===== config.mk =====
export PLATFORM = ihp-sg13g2
export DESIGN_NAME = gcm_job_ctrl_flat
export DESIGN_NICKNAME = d
export VERILOG_FILES = /design/src/rtl/gcm_job_ctrl_if.sv /design/src/rtl/gcm_job_ctrl.sv /design/src/flat_wrapper.sv
export SDC_FILE = /design/constraint.sdc
export NUM_CORES = 1
export LEC_CHECK = 0
export BUFFER_PORTS_ARGS = -buffer_cell sg13g2_buf_2
export CAP_MARGIN = 20
export CORE_AREA = 18 18 662 665
export CTS_CLUSTER_DIAMETER = 30
export CTS_CLUSTER_SIZE = 7
export DETAILED_ROUTE_END_ITERATION = 10
export DIE_AREA = 0 0 680 683
export RECOVER_POWER = 100
export REMOVE_ABC_BUFFERS = 1
export SYNTH_ARGS = -nofsm -noshare
export SYNTH_HDL_FRONTEND = slang
export SYNTH_SLANG_ARGS = --single-unit

===== constraint.sdc =====
create_clock -name clk -period 1.7 [get_ports clk]
set_input_delay 0 -clock clk [delete_from_list [all_inputs] [get_ports clk]]
set_output_delay 0 -clock clk [all_outputs]
set_load 0.1 [all_outputs]

===== src/rtl/gcm_job_ctrl_if.sv =====
// Request, core and response signal bundle for gcm_job_ctrl.
// slave:  the job controller itself.
// master: the environment, which holds the requesters, the core and the response sink.
interface gcm_job_ctrl_if;
    logic [1:0]   i_req_valid;
    logic [1:0]   o_req_ready;
    logic [0:479] i_req0_sw;
    logic [0:479] i_req1_sw;

    logic         o_core_new_instance;
    logic [0:95]  o_core_iv;
    logic [0:127] o_core_plain_text;
    logic [0:127] o_core_key;
    logic [0:127] o_core_aad;
    logic         i_core_cp_ready;
    logic [0:127] i_core_cipher_text;
    logic         i_core_tag_ready;
    logic [0:127] i_core_tag;

    logic         o_rsp_valid;
    logic         i_rsp_ready;
    logic         o_rsp_id;
    logic [0:127] o_rsp_cipher_text;
    logic [0:127] o_rsp_tag;
    logic         o_rsp_timeout;
    logic         o_busy;

    modport slave (
        input  i_req_valid, i_req0_sw, i_req1_sw,
        input  i_core_cp_ready, i_core_cipher_text, i_core_tag_ready, i_core_tag,
        input  i_rsp_ready,
        output o_req_ready,
        output o_core_new_instance, o_core_iv, o_core_plain_text, o_core_key, o_core_aad,
        output o_rsp_valid, o_rsp_id, o_rsp_cipher_text, o_rsp_tag, o_rsp_timeout,
        output o_busy
    );

    modport master (
        output i_req_valid, i_req0_sw, i_req1_sw,
        output i_core_cp_ready, i_core_cipher_text, i_core_tag_ready, i_core_tag,
        output i_rsp_ready,
        input  o_req_ready,
        input  o_core_new_instance, o_core_iv, o_core_plain_text, o_core_key, o_core_aad,
        input  o_rsp_valid, o_rsp_id, o_rsp_cipher_text, o_rsp_tag, o_rsp_timeout,
        input  o_busy
    );
endinterface


===== src/rtl/gcm_job_ctrl.sv =====
// gcm_job_ctrl: two-requester round-robin job controller in front of a gcm_aes core.
// A granted job is registered onto the core inputs, started with a new-instance
// pulse, and its ciphertext/tag are returned on a valid/ready response channel.
//
// state    | meaning
// ---------+-----------------------------------------------------------
// IDLE     | arbitrate requesters, register payload of the winner
// LOAD     | new-instance pulse high for NEW_PULSE_CYCLES cycles
// WAIT_CT  | wait for ciphertext; a tag arriving with it is taken too
// WAIT_TAG | ciphertext held, wait for tag
// RESP     | response valid, fields held until accepted
module gcm_job_ctrl #(
    parameter int TIMEOUT_CYCLES   = 1024,
    parameter int NEW_PULSE_CYCLES = 1
) (
    input logic           clk,
    input logic           i_reset_n,
    gcm_job_ctrl_if.slave bus
);
    typedef enum logic [2:0] {
        ST_IDLE     = 3'd0,
        ST_LOAD     = 3'd1,
        ST_WAIT_CT  = 3'd2,
        ST_WAIT_TAG = 3'd3,
        ST_RESP     = 3'd4
    } state_t;

    localparam logic [15:0] TO_LAST    = 16'(TIMEOUT_CYCLES - 1);
    localparam logic [3:0]  PULSE_LAST = 4'(NEW_PULSE_CYCLES - 1);

    state_t       state_q, state_d;
    logic         last_grant_q;
    logic         rsp_id_q;
    logic [3:0]   pulse_cnt_q;
    logic [15:0]  to_cnt_q;
    logic [0:95]  iv_q;
    logic [0:127] pt_q;
    logic [0:127] key_q;
    logic [0:127] aad_q;
    logic [0:127] ct_q;
    logic [0:127] tag_q;
    logic         timeout_q;

    logic [1:0]   grant;
    logic         grant_id;
    logic         accept;
    logic         cap_ct;
    logic         cap_tag;
    logic         set_to;
    logic         expire;
    logic [0:479] win_sw;

    assign expire = (to_cnt_q == TO_LAST);
    assign win_sw = grant_id ? bus.i_req1_sw : bus.i_req0_sw;

    // Arbitration, next state and capture strobes
    always_comb begin
        state_d  = state_q;
        grant    = 2'b00;
        grant_id = 1'b0;
        accept   = 1'b0;
        cap_ct   = 1'b0;
        cap_tag  = 1'b0;
        set_to   = 1'b0;
        case (state_q)
            ST_IDLE: begin
                case (bus.i_req_valid)
                    2'b01: begin
                        grant    = 2'b01;
                        grant_id = 1'b0;
                    end
                    2'b10: begin
                        grant    = 2'b10;
                        grant_id = 1'b1;
                    end
                    2'b11: begin
                        grant_id = ~last_grant_q;
                        grant    = last_grant_q ? 2'b01 : 2'b10;
                    end
                    default: begin
                        grant    = 2'b00;
                        grant_id = 1'b0;
                    end
                endcase
                if (grant != 2'b00) begin
                    accept  = 1'b1;
                    state_d = ST_LOAD;
                end
            end
            ST_LOAD: begin
                if (pulse_cnt_q == 4'd0) begin
                    state_d = ST_WAIT_CT;
                end
            end
            ST_WAIT_CT: begin
                // a finished job beats an expiry landing on the same cycle
                if (bus.i_core_cp_ready && bus.i_core_tag_ready) begin
                    cap_ct  = 1'b1;
                    cap_tag = 1'b1;
                    state_d = ST_RESP;
                end else if (expire) begin
                    set_to  = 1'b1;
                    state_d = ST_RESP;
                end else if (bus.i_core_cp_ready) begin
                    cap_ct  = 1'b1;
                    state_d = ST_WAIT_TAG;
                end
            end
            ST_WAIT_TAG: begin
                if (bus.i_core_tag_ready) begin
                    cap_tag = 1'b1;
                    state_d = ST_RESP;
                end else if (expire) begin
                    set_to  = 1'b1;
                    state_d = ST_RESP;
                end
            end
            ST_RESP: begin
                if (bus.i_rsp_ready) begin
                    state_d = ST_IDLE;
                end
            end
            default: begin
                state_d = ST_IDLE;
            end
        endcase
    end

    // State, round-robin pointer and the pulse/timeout counters
    always_ff @(posedge clk or negedge i_reset_n) begin
        if (!i_reset_n) begin
            state_q      <= ST_IDLE;
            last_grant_q <= 1'b1;
            rsp_id_q     <= 1'b0;
            pulse_cnt_q  <= 4'd0;
            to_cnt_q     <= 16'd0;
        end else begin
            state_q <= state_d;
            if (accept) begin
                last_grant_q <= grant_id;
                rsp_id_q     <= grant_id;
                pulse_cnt_q  <= PULSE_LAST;
            end else if (state_q == ST_LOAD && pulse_cnt_q != 4'd0) begin
                pulse_cnt_q <= pulse_cnt_q - 4'd1;
            end
            if (state_q == ST_LOAD) begin
                to_cnt_q <= 16'd0;
            end else if (state_q == ST_WAIT_CT || state_q == ST_WAIT_TAG) begin
                to_cnt_q <= to_cnt_q + 16'd1;
            end
        end
    end

    // Core input registers and response capture
    always_ff @(posedge clk or negedge i_reset_n) begin
        if (!i_reset_n) begin
            iv_q      <= '0;
            pt_q      <= '0;
            key_q     <= '0;
            aad_q     <= '0;
            ct_q      <= '0;
            tag_q     <= '0;
            timeout_q <= 1'b0;
        end else if (accept) begin
            iv_q      <= win_sw[0   +: 96];
            pt_q      <= win_sw[96  +: 128];
            key_q     <= win_sw[224 +: 128];
            aad_q     <= win_sw[352 +: 128];
            ct_q      <= '0;
            tag_q     <= '0;
            timeout_q <= 1'b0;
        end else if (set_to) begin
            // an aborted job never returns partial results
            ct_q      <= '0;
            tag_q     <= '0;
            timeout_q <= 1'b1;
        end else begin
            if (cap_ct) begin
                ct_q <= bus.i_core_cipher_text;
            end
            if (cap_tag) begin
                tag_q <= bus.i_core_tag;
            end
        end
    end

    // ready is forced low while reset is held so no grant is seen during reset
    assign bus.o_req_ready         = grant & {2{i_reset_n}};
    assign bus.o_core_new_instance = (state_q == ST_LOAD);
    assign bus.o_core_iv           = iv_q;
    assign bus.o_core_plain_text   = pt_q;
    assign bus.o_core_key          = key_q;
    assign bus.o_core_aad          = aad_q;
    assign bus.o_rsp_valid         = (state_q == ST_RESP);
    assign bus.o_rsp_id            = rsp_id_q;
    assign bus.o_rsp_cipher_text   = ct_q;
    assign bus.o_rsp_tag           = tag_q;
    assign bus.o_rsp_timeout       = timeout_q;
    assign bus.o_busy              = (state_q != ST_IDLE);
endmodule


===== src/flat_wrapper.sv =====
// flat-port wrapper written by rule: the top's interface ports become plain ports
module gcm_job_ctrl_flat 
#(
    parameter int TIMEOUT_CYCLES   = 1024,
    parameter int NEW_PULSE_CYCLES = 1
)
  (clk, i_reset_n, bus_i_req_valid, bus_i_req0_sw, bus_i_req1_sw, bus_i_core_cp_ready, bus_i_core_cipher_text, bus_i_core_tag_ready, bus_i_core_tag, bus_i_rsp_ready, bus_o_req_ready, bus_o_core_new_instance, bus_o_core_iv, bus_o_core_plain_text, bus_o_core_key, bus_o_core_aad, bus_o_rsp_valid, bus_o_rsp_id, bus_o_rsp_cipher_text, bus_o_rsp_tag, bus_o_rsp_timeout, bus_o_busy);
  gcm_job_ctrl_if bus_i ();
  input logic clk;
  input logic i_reset_n;
  input wire logic [$bits(bus_i.i_req_valid)-1:0] bus_i_req_valid;
  input wire logic [$bits(bus_i.i_req0_sw)-1:0] bus_i_req0_sw;
  input wire logic [$bits(bus_i.i_req1_sw)-1:0] bus_i_req1_sw;
  input wire logic [$bits(bus_i.i_core_cp_ready)-1:0] bus_i_core_cp_ready;
  input wire logic [$bits(bus_i.i_core_cipher_text)-1:0] bus_i_core_cipher_text;
  input wire logic [$bits(bus_i.i_core_tag_ready)-1:0] bus_i_core_tag_ready;
  input wire logic [$bits(bus_i.i_core_tag)-1:0] bus_i_core_tag;
  input wire logic [$bits(bus_i.i_rsp_ready)-1:0] bus_i_rsp_ready;
  output wire logic [$bits(bus_i.o_req_ready)-1:0] bus_o_req_ready;
  output wire logic [$bits(bus_i.o_core_new_instance)-1:0] bus_o_core_new_instance;
  output wire logic [$bits(bus_i.o_core_iv)-1:0] bus_o_core_iv;
  output wire logic [$bits(bus_i.o_core_plain_text)-1:0] bus_o_core_plain_text;
  output wire logic [$bits(bus_i.o_core_key)-1:0] bus_o_core_key;
  output wire logic [$bits(bus_i.o_core_aad)-1:0] bus_o_core_aad;
  output wire logic [$bits(bus_i.o_rsp_valid)-1:0] bus_o_rsp_valid;
  output wire logic [$bits(bus_i.o_rsp_id)-1:0] bus_o_rsp_id;
  output wire logic [$bits(bus_i.o_rsp_cipher_text)-1:0] bus_o_rsp_cipher_text;
  output wire logic [$bits(bus_i.o_rsp_tag)-1:0] bus_o_rsp_tag;
  output wire logic [$bits(bus_i.o_rsp_timeout)-1:0] bus_o_rsp_timeout;
  output wire logic [$bits(bus_i.o_busy)-1:0] bus_o_busy;
  assign bus_i.i_req_valid = bus_i_req_valid;
  assign bus_i.i_req0_sw = bus_i_req0_sw;
  assign bus_i.i_req1_sw = bus_i_req1_sw;
  assign bus_i.i_core_cp_ready = bus_i_core_cp_ready;
  assign bus_i.i_core_cipher_text = bus_i_core_cipher_text;
  assign bus_i.i_core_tag_ready = bus_i_core_tag_ready;
  assign bus_i.i_core_tag = bus_i_core_tag;
  assign bus_i.i_rsp_ready = bus_i_rsp_ready;
  assign bus_o_req_ready = bus_i.o_req_ready;
  assign bus_o_core_new_instance = bus_i.o_core_new_instance;
  assign bus_o_core_iv = bus_i.o_core_iv;
  assign bus_o_core_plain_text = bus_i.o_core_plain_text;
  assign bus_o_core_key = bus_i.o_core_key;
  assign bus_o_core_aad = bus_i.o_core_aad;
  assign bus_o_rsp_valid = bus_i.o_rsp_valid;
  assign bus_o_rsp_id = bus_i.o_rsp_id;
  assign bus_o_rsp_cipher_text = bus_i.o_rsp_cipher_text;
  assign bus_o_rsp_tag = bus_i.o_rsp_tag;
  assign bus_o_rsp_timeout = bus_i.o_rsp_timeout;
  assign bus_o_busy = bus_i.o_busy;
  gcm_job_ctrl #(.TIMEOUT_CYCLES(TIMEOUT_CYCLES), .NEW_PULSE_CYCLES(NEW_PULSE_CYCLES)) u_core (.clk(clk), .i_reset_n(i_reset_n), .bus(bus_i));
endmodule

=== Word-level counts from Yosys, hierarchy flattened ===
Cells that the tools add are included.
Widths: inputs -> output; s select.

* $add $sub $neg: 2
* Reductions and logical operators: 14
* Equal/unequal tests: 13
* Bitwise gates (word level): 2
* Multiplexer cells: 41

{| class="wikitable"
|+ Operators with widths
! cell !! count
|-
| $mux 128 || 6
|-
| $mux 480 || 1
|-
| $mux 16 || 2
|-
| $mux 3 || 8
|-
| $add 16x1->16 const B || 1
|-
| $eq 16x10->1 const B || 1
|-
| $pmux 3 s5 || 1
|-
| $mux 1 || 14
|-
| $reduce_bool 3->1 || 3
|-
| $mux 4 || 2
|-
| $reduce_bool 2->1 || 4
|-
| $eq 3x2->1 const B || 2
|-
| $mux 2 || 3
|-
| $pmux 1 s2 || 3
|-
| $pmux 2 s3 || 1
|-
| $reduce_and 5->1 || 1
|-
| $eq 2x2->1 const B || 2
|-
| $logic_not 4->1 || 1
|-
| $ne 2x1->1 const B || 2
|-
| $ne 4x2->1 const B || 1
|-
| $reduce_bool 4->1 || 1
|-
| $sub 4x1->4 const B || 1
|-
| $eq 3x1->1 const B || 1
|-
| $eq 3x3->1 const B || 1
|-
| 8 further kinds || 9
|}

* Logic and storage cells: 84
* Flip-flop bits (word level): 762
* Output and inout port bits: 743
* Input port bits: 1223

=== Logic depth before layout (Yosys ltp) ===
* Word-level depth: 7
* Mapped depth: 10

=== Worst setup path after synthesis ===
No wires, ideal clock.

* Kind: register to register
* From: reg u_core.to_cnt_q[6]
* To: reg u_core.ct_q, in the netlist u_core.bus.o_rsp_cipher_text[100]
* Slack: 315 ps
* Clock period less this slack: 1385 ps
* Setup time: 122 ps
* Buffers on the path: 6
* Arrival: 1263 ps
* Data required time: 1578 ps
* Cell stages (with the launch flop): 11
* Cells stage by stage: dfrbpq_1 buf_8 and4_1 buf_8 nand4_1 buf_4 o21ai_1 buf_8 buf_16 buf_16 mux2_1

* Cells in the longest elaborated chain, start to end: 6
* Elaborated cells between the ends (all ways): 11
* Those cells by class: 1 x eq/ne; 9 x mux; 1 x reduce/logical

{| class="wikitable"
|+ RTL lines
! item !! line !! text
|-
| start, declared || gcm_job_ctrl.sv:35 || <nowiki>logic [15:0] to_cnt_q;</nowiki>
|-
| start signal, assigned || gcm_job_ctrl.sv:149 || <nowiki>to_cnt_q <= to_cnt_q + 16'd1;</nowiki>
|-
| $eq 16x10->1 (*) || gcm_job_ctrl.sv:53 || <nowiki>assign expire = (to_cnt_q == TO_LAST);</nowiki>
|-
| $mux 1 || gcm_job_ctrl.sv:101, gcm_job_ctrl.sv:113 ||
|-
| $mux 1, on equally long branches || gcm_job_ctrl.sv:110, gcm_job_ctrl.sv:97 ||
|-
| $pmux 1 s2 || gcm_job_ctrl.sv:65 || <nowiki>case (state_q)</nowiki>
|-
| $mux 128 || gcm_job_ctrl.sv:172 || <nowiki>end else if (set_to) begin</nowiki>
|-
| $mux 128 || gcm_job_ctrl.sv:164 || <nowiki>end else if (accept) begin</nowiki>
|-
| end signal, assigned || gcm_job_ctrl.sv:179 || <nowiki>ct_q <= bus.i_core_cipher_text;</nowiki>
|-
| end, declared || gcm_job_ctrl.sv:40 || <nowiki>logic [0:127] ct_q;</nowiki>
|}

Mark *: on every way between the ends. The rest lies on a longest branch, timed or not.
A chain may end at the register's enable or synchronous reset.

=== Final worst setup path ===
* From: reg u_core.state_q[0]
* To: reg u_core.pt_q, in the netlist u_core.bus.o_core_plain_text[102]

* Cells in the longest elaborated chain, start to end: 3
* Elaborated cells between the ends (all ways): 4
* Those cells by class: 3 x mux; 1 x reduce/logical

{| class="wikitable"
|+ RTL lines
! item !! line !! text
|-
| start, declared || gcm_job_ctrl.sv:31 || <nowiki>state_t state_q, state_d;</nowiki>
|-
| start signal, assigned || gcm_job_ctrl.sv:138 || <nowiki>state_q <= state_d;</nowiki>
|-
| $logic_not 3->1 (*) || gcm_job_ctrl.sv:65 ||
|-
| $mux 1 || gcm_job_ctrl.sv:65 ||
|-
| $mux 480 || gcm_job_ctrl.sv:54 || <nowiki>assign win_sw = grant_id ? bus.i_req1_sw : bus.i_req0_sw;</nowiki>
|-
| end signal, assigned || gcm_job_ctrl.sv:166 || <nowiki>pt_q <= win_sw[96 +: 128];</nowiki>
|-
| end, declared || gcm_job_ctrl.sv:37 || <nowiki>logic [0:127] pt_q;</nowiki>
|}

Marks and branches as above.

==> results.py <==
metrics = {
    "sta": {
        "final.min_clock_period_ps": 1880,
        "timing.final.hold_violations": 0,
        "holdWs_ps": 150,
        "timing.clock.skew_ps": 39.7,
        "max_slew_margin_pct": 78.8,
        "timing.final.max_slew_violations": 0,
        "setup_violations": 52,
        "timing.fmax_ghz": 0.531,
        "final_min_period_over_clock_period_pct": 111,
        "fanout_violations": 1,
        "layout_setup_ws_ps": -183,
        "rsz_0062_raised_after_global_routing": "true",
        "worst_slew_pin_slew_ps": 532,
    },
    "synth": {
        "synth_seq_area_share_pct": 59.1,
        "synthesis.instances": 3433,
        "synth.avg_cell_area_um2": 18.4,
        "yosys.cell_types.count": 30,
        "syn-cell-area_mm2": 0.0632,
        "synthesis.yosys.warnings": 1,
        "synth-main-ff-cell": "sg13g2_dfrbpq_1",
        "ys_ff_latch": 762,
    },
    "critical_path": {
        "worst-endpoint-required_ps": 1990,
        "crit_fanout": 7,
        "critical_path.endpoint_type": "flip-flop",
        "critPathArrivalTime_ps": 2170,
        "timing.critical_path.from_type": "flip-flop",
        "criticalPathCategory": "reg2reg",
        "worst-r2r-cell-count": 9,
    },
    "power": {
        "seq_power_share_pct": 27.9,
        "power.ir.vdd_worst_v": 0.0267,
        "total_leakage_power_nw": 19300,
        "power.share.switching_pct": 45.3,
        "power.share.clock_pct": 28.3,
        "share_comb_of_total_power_pct": 43.8,
        "switchingPower_mw": 66.5,
        "internal_power_mw": 80.2,
        "power-per-cell-area_mw_per_mm2": 1100,
    },
    "drt": {
        "drt-total-wl_mm": 517,
        "drt_pre_antenna_iters": 6,
        "metal3_length_mm": 206,
        "antenna_left": 0,
        "wire_per_inst_um": 61.9,
        "wl_metal4_mm": 74.4,
        "detail_route.iter0.violations": 8715,
        "post-route-drc-count": 0,
        "post_drt_via_cell_ratio": 6.78,
        "via_total_after_detailed_routing": 56600,
        "routedLengthmetal2_mm": 232,
        "top_routing_layer_in_use": "Metal5",
    },
    "die": {
        "fp.coreArea_mm2": 0.414,
        "vertical_die_dimension_um": 683,
        "start_util_pct": 15.3,
        "floorplan.io_pins": 1966,
        "std_cell_rows": 170,
        "die-area_mm2": 0.464,
        "dieWidth_um": 680,
        "well_tap_count": 0,
    },
    "min_path": {
        "min_delay_path_depth": 3,
        "timing.hold.worst.class": "in2reg",
    },
    "global_routing": {
        "first_pass_grt_wire_length_mm": 571,
        "global_route.usage.total_pct": 12.1,
        "number_of_antenna_violations_at_the_first_check_in_global_routing": 75,
        "vias_in_the_first_global_route": 46700,
        "gr-total-overflow": 0,
        "grt_max_degree": 17,
    },
    "clock_tree": {
        "clk_transition_reported_paths_ps": 30,
        "htree_num_levels": 6,
        "cts_tree": "done",
        "clock-sinks": 762,
        "cts_buffers": 311,
        "cts_root_buffer": "sg13g2_buf_16",
        "clk_path_buf_depth": 4,
        "clk-insertion-delay-late_ps": 470,
    },
    "final_layout": {
        "drive_gt1_share_pct": 30.7,
        "final_core_util_pct": 32.3,
        "finish.instance_area_mm2": 0.134,
        "finalNetCount": 9387,
        "syn2layout_area_growth_pct": 112,
    },
    "place": {
        "buffer_ports.inserted": 1965,
        "post-dp-hpwl_mm": 359,
        "place_area_mm2": 0.0823,
        "finalWeightedCongestion": 0.706,
    },
    "status": {
        "failed_checks": "max-fanout violations, negative setup slack",
        "result_of_the_run": "complete, but fails checks",
    },
    "run": {
        "max_cap_violations": 0,
    },
}
## cells in the mapped netlist, types with 4 or more instances
master	instances	share of area (%)
sg13g2_nand3b_1	4	0.080
sg13g2_buf_16	12	0.86
sg13g2_buf_2	136	2.0
sg13g2_nand2_1	266	3.1
sg13g2_a21oi_1	269	3.9
sg13g2_and4_1	6	0.14
sg13g2_buf_1	54	0.62
sg13g2_and2_1	10	0.14
sg13g2_o21ai_1	623	8.9
sg13g2_inv_1	497	4.3
sg13g2_nor2_1	13	0.15
sg13g2_buf_4	30	0.69
sg13g2_dfrbpq_1	762	59
sg13g2_or2_1	6	0.086
sg13g2_or3_1	5	0.10
sg13g2_buf_8	82	3.1
sg13g2_mux2_1	134	3.8
sg13g2_nand3_1	7	0.10
sg13g2_nand2b_1	4	0.057
sg13g2_nor3_1	10	0.14
sg13g2_nand4_1	6	0.10
sg13g2_a22oi_1	482	8.3
## what timing repair did
action,in CTS,in global routing
hold buffers,1246,852
pin swaps,4,5
setup buffers,3,6
resized for setup,20,49
setup endpoints to repair,4,165
hold endpoints to repair,745,556
## placed cells by master, fill, tap and decap left out, types with 3 or more instances in the layout
| cell | n |
|---|---|
| sg13g2_dlygate4sd3_1 | 2098 |
| sg13g2_buf_2 | 2057 |
| sg13g2_dfrbpq_1 | 760 |
| sg13g2_o21ai_1 | 623 |
| sg13g2_inv_1 | 550 |
| sg13g2_buf_1 | 509 |
| sg13g2_a22oi_1 | 482 |
| sg13g2_buf_16 | 348 |
| sg13g2_a21oi_1 | 269 |
| sg13g2_nand2_1 | 266 |
| sg13g2_mux2_1 | 134 |
| sg13g2_buf_8 | 59 |
| sg13g2_inv_2 | 50 |
| sg13g2_buf_4 | 29 |
| sg13g2_antennanp | 27 |
| sg13g2_nor2_1 | 13 |
| sg13g2_inv_4 | 10 |
| sg13g2_nor3_1 | 10 |
| sg13g2_and2_1 | 9 |
| sg13g2_nand3_1 | 7 |
| sg13g2_or2_1 | 6 |
| sg13g2_nand4_1 | 6 |
| sg13g2_or3_1 | 5 |
| sg13g2_and4_1 | 5 |
| sg13g2_nand2b_1 | 4 |
| sg13g2_nand3b_1 | 4 |
| sg13g2_nor2b_1 | 3 |
| sg13g2_a21o_1 | 3 |
## final timing paths
kind                                            start                                end  slack, ps
setup reg to reg                    u_core.state_q[0]  u_core.bus.o_core_plain_text[102]       -180
setup / recovery                    u_core.state_q[0]  u_core.bus.o_core_plain_text[102]       -180
hold / removal             bus_i_core_cipher_text[13]  u_core.bus.o_rsp_cipher_text[114]        150
min in group asynchronous                   i_reset_n   u_core.bus.o_rsp_cipher_text[44]        410
hold reg to reg             u_core.bus.o_rsp_tag[120]          u_core.bus.o_rsp_tag[120]        300
max in group asynchronous                   i_reset_n          u_core.bus.o_core_key[46]        210
## cells by family (layout without fill, tap and decap cells)
kind of cell	count (synthesis)	after routing	share of synthesized area [%]
compound gates	1378	1378	21.2
buf+inv	811	5710	11.5
flops	762	762	59.1
simple gates	346	346	4.35
mux	134	134	3.85
xor+xnor	2	2	0.0460
other cells	0	27	0
## layer usage
metal	vias up	global-route usage, %
Metal2	27500	28.3
Metal5	-	0.200
Metal4	472	2.31
Metal3	6471	18.8
Metal1	22200	-
## area by class of cell
cell class	instances	area [um2]
Clock buffer	368	16100
Clock inverter	113	753
Inverter	497	2710
Multi-Input combinational cell	1860	18600
Fill cell	25000	280000
Timing Repair Buffer	4732	58100
Antenna cell	27	147
Sequential cell	762	37300
## worst max-delay path, stage by stage, from the launching register on
cell	delay (ps)
sg13g2_dfrbpq_2	190
sg13g2_or2_1	130
sg13g2_nor4_2	190
sg13g2_buf_2	140
sg13g2_buf_4	160
sg13g2_buf_2	200
sg13g2_buf_1	180
sg13g2_buf_1	200
sg13g2_a22oi_1	190
sg13g2_o21ai_1	150
## metrics by stage
step	power, mW	setup TNS (ps)	cells	worst slack (ps)
floorplan	68.2	-7762250	3119	-14150
global placement	97.9	0	5742	62.9
detailed placement	98.2	0	5744	30.9
CTS	141	-0.774	7474	-0.774
global route	150	-1960	8358	-145
finish	147	-2530	8359	-183
## power groups by stage
stage,registers (mW),logic [mW],clock network [mW]
after global placement,40.1,57.9,0
after CTS,40.1,60.2,40.7
after global routing,41.2,66.7,42.4
final,40.9,64.3,41.6
after detailed placement,40.1,58.1,0
after floorplan,59.8,8.39,0
## flip-flops by register name, indices dropped and copies added (netlist names)
| name | cells |
|---|---|
| u_core.bus.o_core_iv | 96 |
| u_core.bus.o_rsp_id | 1 |
| u_core.bus.o_core_plain_text | 128 |
| u_core.state_q | 3 |
| u_core.bus.o_rsp_cipher_text | 128 |
| u_core.bus.o_rsp_timeout | 1 |
| u_core.to_cnt_q | 16 |
| u_core.pulse_cnt_q | 4 |
| u_core.bus.o_core_key | 128 |
| u_core.bus.o_rsp_tag | 128 |
| u_core.last_grant_q | 1 |
| u_core.bus.o_core_aad | 128 |
Power figures use the tool's default switching activity.
